**src/rtl/gate_bist_ctrl.sv**
```systemverilog
`default_nettype none
// ============================================================================
// Module      : gate_bist_ctrl
// Description : Logic BIST controller for a 19-input / 10-output gate netlist.
//               A 19-bit Fibonacci LFSR (x^19+x^6+x^2+x+1) generates stimulus
//               patterns. Each pattern is held for SETTLE cycles, then the
//               netlist response is folded into a 16-bit MISR (poly 0x1021).
//               After PATTERNS captures the MISR is compared against golden.
// Ports       : clk        - single clock, rising edge
//               rst        - synchronous active-high reset
//               start      - run request, sampled only in IDLE
//               seed       - LFSR start value (0 is replaced by 19'h00001)
//               golden     - expected final signature
//               pat_out    - stimulus to netlist inputs N1..N19 (bit0 = N1)
//               resp_in    - netlist outputs N380,N415,N403,N407,N405,
//                            N412,N411,N389,N418,N419 (bit0..bit9)
//               busy       - high in every state except IDLE
//               done       - one-cycle pulse at run end
//               pass       - result, valid from done until next LOAD
//               signature  - live MISR value
//               pat_count  - patterns captured in the current run
// Revision    : 1.0 - initial release
// ============================================================================
module gate_bist_ctrl #(
    parameter int PATTERNS = 1024,
    parameter int SETTLE   = 2
) (
    input  logic        clk,
    input  logic        rst,
    input  logic        start,
    input  logic [18:0] seed,
    input  logic [15:0] golden,
    output logic [18:0] pat_out,
    input  logic [9:0]  resp_in,
    output logic        busy,
    output logic        done,
    output logic        pass,
    output logic [15:0] signature,
    output logic [15:0] pat_count
);

    localparam logic [2:0]  S_IDLE    = 3'd0;
    localparam logic [2:0]  S_LOAD    = 3'd1;
    localparam logic [2:0]  S_APPLY   = 3'd2;
    localparam logic [2:0]  S_CAPTURE = 3'd3;
    localparam logic [2:0]  S_FINISH  = 3'd4;

    localparam logic [15:0] c_last_pat    = 16'(PATTERNS - 1);
    localparam logic [3:0]  c_last_settle = 4'(SETTLE - 1);

    logic [2:0]  r_state;
    logic [2:0]  w_state_next;
    logic [18:0] r_lfsr;
    logic [15:0] r_misr;
    logic [15:0] r_pat_count;
    logic [3:0]  r_settle;
    logic        r_pass;

    logic        w_settle_done;
    logic        w_last_pat;
    logic [18:0] w_lfsr_adv;
    logic [15:0] w_misr_next;

    assign w_settle_done = (r_settle == c_last_settle);
    assign w_last_pat    = (r_pat_count == c_last_pat);
    assign w_lfsr_adv    = {r_lfsr[17:0], r_lfsr[18] ^ r_lfsr[5] ^ r_lfsr[1] ^ r_lfsr[0]};
    assign w_misr_next   = {r_misr[14:0], 1'b0}
                         ^ (r_misr[15] ? 16'h1021 : 16'h0000)
                         ^ {6'b0, resp_in};

    // State register
    always_ff @(posedge clk) begin
        if (rst) begin
            r_state <= S_IDLE;
        end else begin
            r_state <= w_state_next;
        end
    end

    // Next-state logic
    always_comb begin
        w_state_next = r_state;
        case (r_state)
            S_IDLE:    if (start) w_state_next = S_LOAD;
            S_LOAD:    w_state_next = S_APPLY;
            S_APPLY:   if (w_settle_done) w_state_next = S_CAPTURE;
            S_CAPTURE: w_state_next = w_last_pat ? S_FINISH : S_APPLY;
            S_FINISH:  w_state_next = S_IDLE;
            default:   w_state_next = S_IDLE;
        endcase
    end

    // Datapath registers; values are left untouched in IDLE so the last
    // run's pattern, signature and count stay visible until the next LOAD.
    always_ff @(posedge clk) begin
        if (rst) begin
            r_lfsr      <= '0;
            r_misr      <= '0;
            r_pat_count <= '0;
            r_settle    <= '0;
            r_pass      <= 1'b0;
        end else begin
            case (r_state)
                S_LOAD: begin
                    r_lfsr      <= (seed == 19'd0) ? 19'h00001 : seed;
                    r_misr      <= '0;
                    r_pat_count <= '0;
                    r_settle    <= '0;
                    r_pass      <= 1'b0;
                end
                S_APPLY: begin
                    r_settle <= r_settle + 4'd1;
                end
                S_CAPTURE: begin
                    r_misr      <= w_misr_next;
                    r_pat_count <= r_pat_count + 16'd1;
                    if (!w_last_pat) begin
                        r_lfsr   <= w_lfsr_adv;
                        r_settle <= '0;
                    end
                end
                S_FINISH: begin
                    r_pass <= (r_misr == golden);
                end
                default: begin
                end
            endcase
        end
    end

    // Outputs. pass is driven from the live compare during FINISH so it is
    // already valid in the same cycle as the done pulse.
    always_comb begin
        busy      = (r_state != S_IDLE);
        done      = (r_state == S_FINISH);
        pass      = (r_state == S_FINISH) ? (r_misr == golden) : r_pass;
        pat_out   = r_lfsr;
        signature = r_misr;
        pat_count = r_pat_count;
    end

endmodule
`default_nettype wire

```
**config.mk**
```make
export PLATFORM = asap7
export DESIGN_NAME = gate_bist_ctrl
export DESIGN_NICKNAME = d
export VERILOG_FILES = /design/src/rtl/gate_bist_ctrl.sv
export SDC_FILE = /design/constraint.sdc
export NUM_CORES = 1
export LEC_CHECK = 0
export ABC_AREA = 1
export BUFFER_PORTS_ARGS = -buffer_cell BUFx2_ASAP7_75t_R
export CAP_MARGIN = 25
export CORE_MARGIN = 1
export CORE_UTILIZATION = 60
export CORNER = TC
export DETAILED_ROUTE_END_ITERATION = 7
export GPL_TIMING_DRIVEN = 0
export HOLD_SLACK_MARGIN = 5.0
export PLACE_DENSITY = 0.95
export SLEW_MARGIN = 20
export SYNTH_ARGS = -nofsm -noshare
export SYNTH_HDL_FRONTEND = slang
export SYNTH_SLANG_ARGS = --single-unit
```
**constraint.sdc**
```tcl
# times in ps, capacitances in fF
create_clock -name clk -period 568 [get_ports clk]
set_input_delay 85.2 -clock clk [delete_from_list [all_inputs] [get_ports clk]]
set_output_delay 85.2 -clock clk [all_outputs]
set_load 0.5 [all_outputs]
```
# Word-level counts from Yosys, hierarchy flattened

Cells that the tools add are included.
W data, S select, Z words.

Add/sub/neg operators: 2
$mul: 0
Divide/modulo/power cells: 0
$lt $le $gt $ge: 0
Eq/ne operators: 10
Shifts and indexed selects: 0
Muxes and demuxes: 14
Bitwise gates (word level): 5
Reductions and logical operators: 9

Operators with widths:

| cell                    | count |
|---|---|
| $pmux W16 S2            | 2 |
| $mux W19                | 2 |
| $pmux W19 S2            | 1 |
| $logic_not A19 Y1       | 1 |
| $add A16 B1 Y16 const B | 1 |
| $eq A16 B10 Y1 const B  | 1 |
| $eq A16 B16 Y1          | 1 |
| $xor A16 B10 Y16        | 1 |
| $xor A16 B13 Y16        | 1 |
| $mux W13                | 1 |
| $pmux W3 S4             | 1 |
| $pmux W4 S3             | 1 |
| $mux W3                 | 3 |
| $eq A3 B2 Y1 const B    | 2 |
| $ne A2 B2 Y1 const B    | 3 |
| $reduce_and A2 Y1       | 3 |
| $reduce_bool A3 Y1      | 2 |
| $add A4 B1 Y4 const B   | 1 |
| $eq A4 B1 Y1 const B    | 1 |
| $mux W4                 | 1 |
| $reduce_bool A2 Y1      | 2 |
| $eq A3 B1 Y1 const B    | 1 |
| $eq A3 B3 Y1 const B    | 1 |
| $logic_not A3 Y1        | 1 |
| other kinds (3)         | 5 |

Flip-flop bits (word level): 59
Bits in latches: 0
Bits in writable memories: 0
Memory bits (read-only): 0
Input bits: 48
Word-level logic and storage cells: 46
Memories: 0

# Logic depth before layout (Yosys ltp)

Gate-level depths: netlist (run 1).

Word-level depth: 5
Gate-level depth with buffers: 9
Depth with buffers taken out: 7

# Worst setup path before layout (run 1)

Ideal clock, no wire load.

Path type: register -> output
Start point: reg r_state[2]
End point: out pass
Arrival: 189.8 ps
Setup slack: 293.0 ps
Stages on the path, launching flop included: 9
Buffers on the path: 2
Cell sequence: DFFHQNx1 BUFx6f INVx2 AND3x1 BUFx2 NAND2x1 NOR3x1 NAND3x1 OAI21x1

Longest elaborated chain between the ends: 2

RTL lines:

| element                  | line | RTL |
|---|---|---|
| start: declaration       | 51   | `logic [2:0] r_state;` |
| start signal: assignment | 76   | `r_state <= w_state_next;` |
| $eq A3 B3 Y1             | --   |  |
| named net done           | 36   | `output logic done,` |
| $mux W1                  | 136  | `pass = (r_state == S_FINISH) ? (r_misr == golden) : r_pass;` |
| end: declaration         | 37   | `output logic pass,` |

The timed path passes the listed nets, and every way through them passes these cells.

# Worst setup path after layout (run 1)

Start point: reg r_state[2]
End point: out pass

Longest elaborated chain between the ends: 2

RTL lines:

| element      | line |
|---|---|
| $eq A3 B3 Y1 | 136 |
| $mux W1      | 136 |

Every way passes these cells.

==> flow_summary.json, run 1 <==
{
  "clkLatencyLatePin_ps": 62,
  "dp_cells": 640,
  "rsz0062_at_grt": "no",
  "setup-violations-final": 0,
  "port_buffers": 100,
  "cts_tree": "built",
  "synth-seq-area-share_pct": 31.0,
  "cts-root-buf": "BUFx2",
  "ys_warn_count": 1,
  "ant_nets": 0,
  "hold_depth": 3,
  "drive_gt1_share_pct": 36.0,
  "fin_util_pct": 73.2,
  "dp_slack_ps": 255,
  "fin_nets": 629,
  "period_share_pct": 66.5,
  "hold_class": "in2reg",
  "r2r_slack_ps": 283,
  "worstSetupPathType": "reg2out",
  "diodes": 0,
  "dp_hpwl_um": 920,
  "status": "completed",
  "grt_pass1_vias": 4178,
  "drcViolationCount": 0,
  "synth_nets": 518,
  "crit_chain": "BUFx6f -> INVx2 -> AND3x1 -> BUFx2 -> NAND2x1 -> NOR3x1 -> NAND3x1 -> OAI21x1 -> BUFx2",
  "power.static_leakage_nw": 59.8,
  "fin_skew_ps": 5.94,
  "drv_slew": 0,
  "power.total_uw": 286,
  "grt_max_degree": 11,
  "die-area_um2": 135,
  "vias": 4298,
  "fill_cells": 442,
  "pin_count": 102,
  "dr.pass1.iters": 2,
  "crit_path_end_kind": "output port",
  "final_common_cell": "BUFx2",
  "cts_max_path_buffers": 2,
  "reg2regPathDepth": 8,
  "multi_input_area_um2": 33.2,
  "synth_seq_cells": 59,
  "path_clk_slew_ps": 28,
  "register_area_um2": 17.2,
  "p_per_area_nw_per_um2": 4320,
  "cp_max_fo": 8,
  "cts_setup_buffers": 0,
  "grt_pass1_wl_um": 1840,
  "cts.sinks": 59,
  "max_freq_ghz": 2.65,
  "worst_slack_ps": 190,
  "yosys.cell_types.count": 30,
  "min_from": "seed[0]",
  "ctsHoldBuffers": 0,
  "core_region_area_um2": 90.3,
  "synthCells": 470,
  "htreeDepth": 3,
  "place_area_um2": 64.8,
  "cp.arrival_ps": 293,
  "drt-total-wl_um": 1140,
  "cp_slowest_stage_delay_ps": 58,
  "slew_headroom_pct": 76.6,
  "cp_data_required_time_ps": 483,
  "syn-cell-area_um2": 55.5,
  "die_x_um": 11.6,
  "reg2reg_from": "r_state[1]",
  "layout_common_cells": "BUFx2 (126), NAND2x1 (66), INVx1 (64), NOR2x1 (63), DFFHQNx1 (59)",
  "layout.cells.non_filler": 656,
  "via_per_inst": 6.55,
  "fin_crit_ps": 378,
  "maxCapViolations": 0,
  "regToRegEndpoint": "pat_out[6]",
  "grt_use_total_pct": 10.5,
  "wl_per_cell_um": 1.74,
  "worstMarginPinSlew_ps": 74.9,
  "tns_ps": 0,
  "overflow": 0,
  "synth_async_sr_flop_share_pct": 0,
  "holdWs_ps": 46.4,
  "drt_iter0_markers": 49,
  "hold_viol": 0,
  "syn_avg_cell_area_um2": 0.118,
  "slowest_stage": "DFFHQNx1",
  "gp_congestion": 0.548,
  "peakVddDrop_mv": 1.39,
  "worstSetupStartpointType": "flop",
  "initial_core_util_pct": 61.4,
  "cts_buffers": 9,
  "core.rowCount": 35,
  "ys.flop_type": "DFFHQNx1",
  "area_growth_pct": 19.2,
  "whs_endpoint": "pat_out[0]",
  "path_common_cell": "BUFx2",
  "die_h_um": 11.6,
  "cts_resized": 0,
  "final_area_um2": 66.1
}
## cell usage after synthesis (all sizes together), types with 7 or more instances
| cell type | n | area (µm²) |
|---|---|---|
| XOR2 | 25 | 4.01 |
| NAND2 | 67 | 5.92 |
| BUF | 22 | 1.98 |
| AND3 | 12 | 1.05 |
| DFFHQN | 59 | 17.2 |
| NOR2 | 67 | 6.09 |
| AO21 | 47 | 4.11 |
| AND2 | 25 | 2.19 |
| AOI21 | 30 | 3.50 |
| OAI21 | 7 | 0.816 |
| INV | 68 | 3.05 |
## sequential cells by signal, indices dropped and copies added (netlist names)
signal / cells
pat_out: 19
pat_count: 16
r_settle: 4
r_pass: 1
r_state: 3
signature: 16
## logic make-up after synthesis
| kind of cell | after synthesis | share of synthesized area (%) |
|---|---|---|
| XOR/XNOR | 28 | 8.09 |
| AND/OR/NAND/NOR | 186 | 31.2 |
| flip-flops | 59 | 31.0 |
| buffers and inverters | 90 | 9.07 |
| AO/OA/AOI/OAI | 107 | 20.6 |
## area by class of cell
| cell class | instances | area share, % |
|---|---|---|
| well taps | 70 | 3.09 |
| clock inverters | 1 | 0.110 |
| multi-input cells | 321 | 50.3 |
| repair buffers | 100 | 11.0 |
| flip-flops and latches | 59 | 26.0 |
| clock buffers | 15 | 1.85 |
| inverters | 68 | 4.61 |
| plain buffers | 22 | 3.00 |
## worst max-delay path by stage
stage,end,slack [ps],cells after the start,start
6_report,pass,190,9,r_state[2]
5_1_grt,pass,177,9,r_state[2]
4_1_cts,pass,188,9,r_state[2]
3_5_place_dp,pass,255,8,golden[5]
3_3_place_gp,pass,256,8,golden[5]
2_1_floorplan,pass,293,8,r_state[2]
## power by group
| part | leakage, nW | switching (mW) | internal, mW |
|---|---|---|---|
| sequential | 13.0 | 0.00583 | 0.131 |
| combinational | 45.5 | 0.0402 | 0.0324 |
| clock | 1.30 | 0.0449 | 0.0311 |
| total | 59.8 | 0.0909 | 0.195 |
## worst max-delay path: cells and delay by family, from the launching register on
kind | cells | cell delay (ps)
compound gates | 1 | 15
simple gates | 4 | 76
flops | 1 | 58
buf+inv | 4 | 81
## metal layers
metal	wire, µm	GRT usage [%]	vias up
M1	-	-	1700
M2	418	22.1	2249
M3	540	21.3	289
M4	129	4.11	60
M5	54	3.52	0
M6	0	0	0
M7	0	0	-
No activity file was read; power rests on OpenSTA's default activity.
==> run 2, diff against run 1 <==
--- a/config.mk
+++ b/config.mk
@@ -9,12 +9,12 @@
 export BUFFER_PORTS_ARGS = -buffer_cell BUFx2_ASAP7_75t_R
 export CAP_MARGIN = 25
 export CORE_MARGIN = 1
-export CORE_UTILIZATION = 60
+export CORE_UTILIZATION = 55
 export CORNER = TC
 export DETAILED_ROUTE_END_ITERATION = 7
 export GPL_TIMING_DRIVEN = 0
 export HOLD_SLACK_MARGIN = 5.0
-export PLACE_DENSITY = 0.95
+export PLACE_DENSITY = 0.89
 export SLEW_MARGIN = 20
 export SYNTH_ARGS = -nofsm -noshare
 export SYNTH_HDL_FRONTEND = slang
==> constraint.sdc (replaced) <==
# times in ps, capacitances in fF
create_clock -name clk -period 380 [get_ports clk]
set_input_delay 57 -clock clk [delete_from_list [all_inputs] [get_ports clk]]
set_output_delay 57 -clock clk [all_outputs]
set_load 0.5 [all_outputs]
==> run 2 against run 1 <==
Against the previous run: via count shrank 2.2%; flip-flop and latch count is the same; largest power group unchanged; sequential share of layout area is essentially flat; clock power grew 59%; hold slack lost 28 ps; critical endpoint unchanged.
==> flow_summary.json, run 2 (synthesized netlist as in run 1, its figures left out) <==
{
  "drcViolationCount": 0,
  "tns_ps": 0,
  "worstSetupStartpointType": "flop",
  "power.static_leakage_nw": 60.0,
  "drt_iter0_markers": 95,
  "status": "completed",
  "cts.sinks": 59,
  "htreeDepth": 3,
  "crit_path_end_kind": "output port",
  "final_common_cell": "BUFx2",
  "maxCapViolations": 0,
  "layout_common_cells": "BUFx2 (126), NAND2x1 (66), INVx1 (64), NOR2x1 (63), DFFHQNx1 (59)",
  "setup-violations-final": 0,
  "fin_nets": 629,
  "vias": 4204,
  "ant_nets": 0,
  "core_region_area_um2": 97.1,
  "wl_per_cell_um": 1.76,
  "cts_buffers": 9,
  "place_area_um2": 64.9,
  "drv_slew": 0,
  "grt_use_total_pct": 9.88,
  "cts_max_path_buffers": 2,
  "worstSetupPathType": "reg2out",
  "initial_core_util_pct": 57.1,
  "path_clk_slew_ps": 28,
  "peakVddDrop_mv": 2.30,
  "cp_data_required_time_ps": 323,
  "dr.pass1.iters": 4,
  "ctsHoldBuffers": 0,
  "hold_viol": 0,
  "drt-total-wl_um": 1160,
  "cts_resized": 0,
  "gp_congestion": 0.534,
  "fin_crit_ps": 351,
  "die-area_um2": 145,
  "grt_max_degree": 11,
  "area_growth_pct": 19.4,
  "cp_max_fo": 8,
  "worstMarginPinSlew_ps": 82.2,
  "cts-root-buf": "BUFx2",
  "cp.arrival_ps": 294,
  "slew_headroom_pct": 74.3,
  "hold_class": "in2reg",
  "wl_m3_um": 538,
  "m4_length_um": 127,
  "die_x_um": 12.0,
  "largest_register_ff_count": 19,
  "grt_pass1_wl_um": 1890,
  "dp_hpwl_um": 930,
  "die_h_um": 12.0,
  "fin_skew_ps": 7.89,
  "max_freq_ghz": 2.85,
  "fill_cells": 525,
  "cts_tree": "built",
  "final_area_um2": 66.2,
  "overflow": 0,
  "port_buffers": 100,
  "m2_length_um": 451,
  "core.rowCount": 36,
  "drive_gt1_share_pct": 35.9,
  "pin_count": 102,
  "diodes": 0,
  "p_per_area_nw_per_um2": 6560,
  "clkLatencyLatePin_ps": 64,
  "rsz0062_at_grt": "no",
  "grt_pass1_vias": 4088,
  "cts_setup_buffers": 0,
  "via_per_inst": 6.40,
  "period_share_pct": 92.4
}
## run 2: cell types whose count changed in the layout (fill, tap and decap cells not counted), sizes merged
cell | previous run | this run
BUF | 137 | 136
## run 2: routing by layer
metal  track usage, %  vias to the layer above  share of wire (%)
M3               19.3                      286                 46
M5               2.92                        0                3.5
M1                  -                     1699                  -
M6                  0                        0                  0
M7                  0                        -                  0
M4               3.53                       55                 11
M2               22.5                     2164                 39
## run 2: layout make-up
type | count | area [µm²] | area share (%)
well taps | 72 | 2.10 | 3.17
flip-flops and latches | 59 | 17.2 | 26.0
clock inverters | 1 | 0.0729 | 0.110
clock buffers | 14 | 1.28 | 1.94
multi-input cells | 321 | 33.2 | 50.2
plain buffers | 22 | 1.98 | 2.99
inverters | 68 | 3.05 | 4.60
repair buffers | 100 | 7.29 | 11.0
## run 2: where the power goes
group	total [mW]	switching (mW)	internal (mW)	leakage (nW)
logic	0.109	0.0602	0.0485	45.5
registers	0.205	0.00849	0.196	13.0
clock network	0.121	0.0666	0.0542	1.51
## run 2: through the flow
stage	hold WS [ps]	worst slack, ps	utilization (%)	power, mW	instances
4_1_cts	17.1	28.5	68.2	0.434	657
3_3_place_gp	68.7	99.5	66.8	0.320	642
3_5_place_dp	70.8	97.6	66.8	0.322	642
2_1_floorplan	65.7	117	-	0.293	470
5_1_grt	14.5	16.1	68.2	0.446	657
6_report	18.3	28.9	68.2	0.434	657
## run 2: final timing paths
path | start | endpoint | slack (ps) | cells past startpoint
worst min-delay path | seed[0] | pat_out[0] | 18 | 3
worst min register to register | r_pass | r_pass | 69 | 2
worst max-delay path | r_state[2] | pass | 29 | 9
worst max register to register | r_state[1] | pat_out[11] | 94 | 8
## run 2: worst max-delay path, stage by stage (launching register included)
cell	delay (ps)
DFFHQNx1	58
BUFx6f	23
INVx2	12
AND3x1	17
BUFx2	25
NAND2x1	19
NOR3x1	17
NAND3x1	24
OAI21x1	15
BUFx2	21
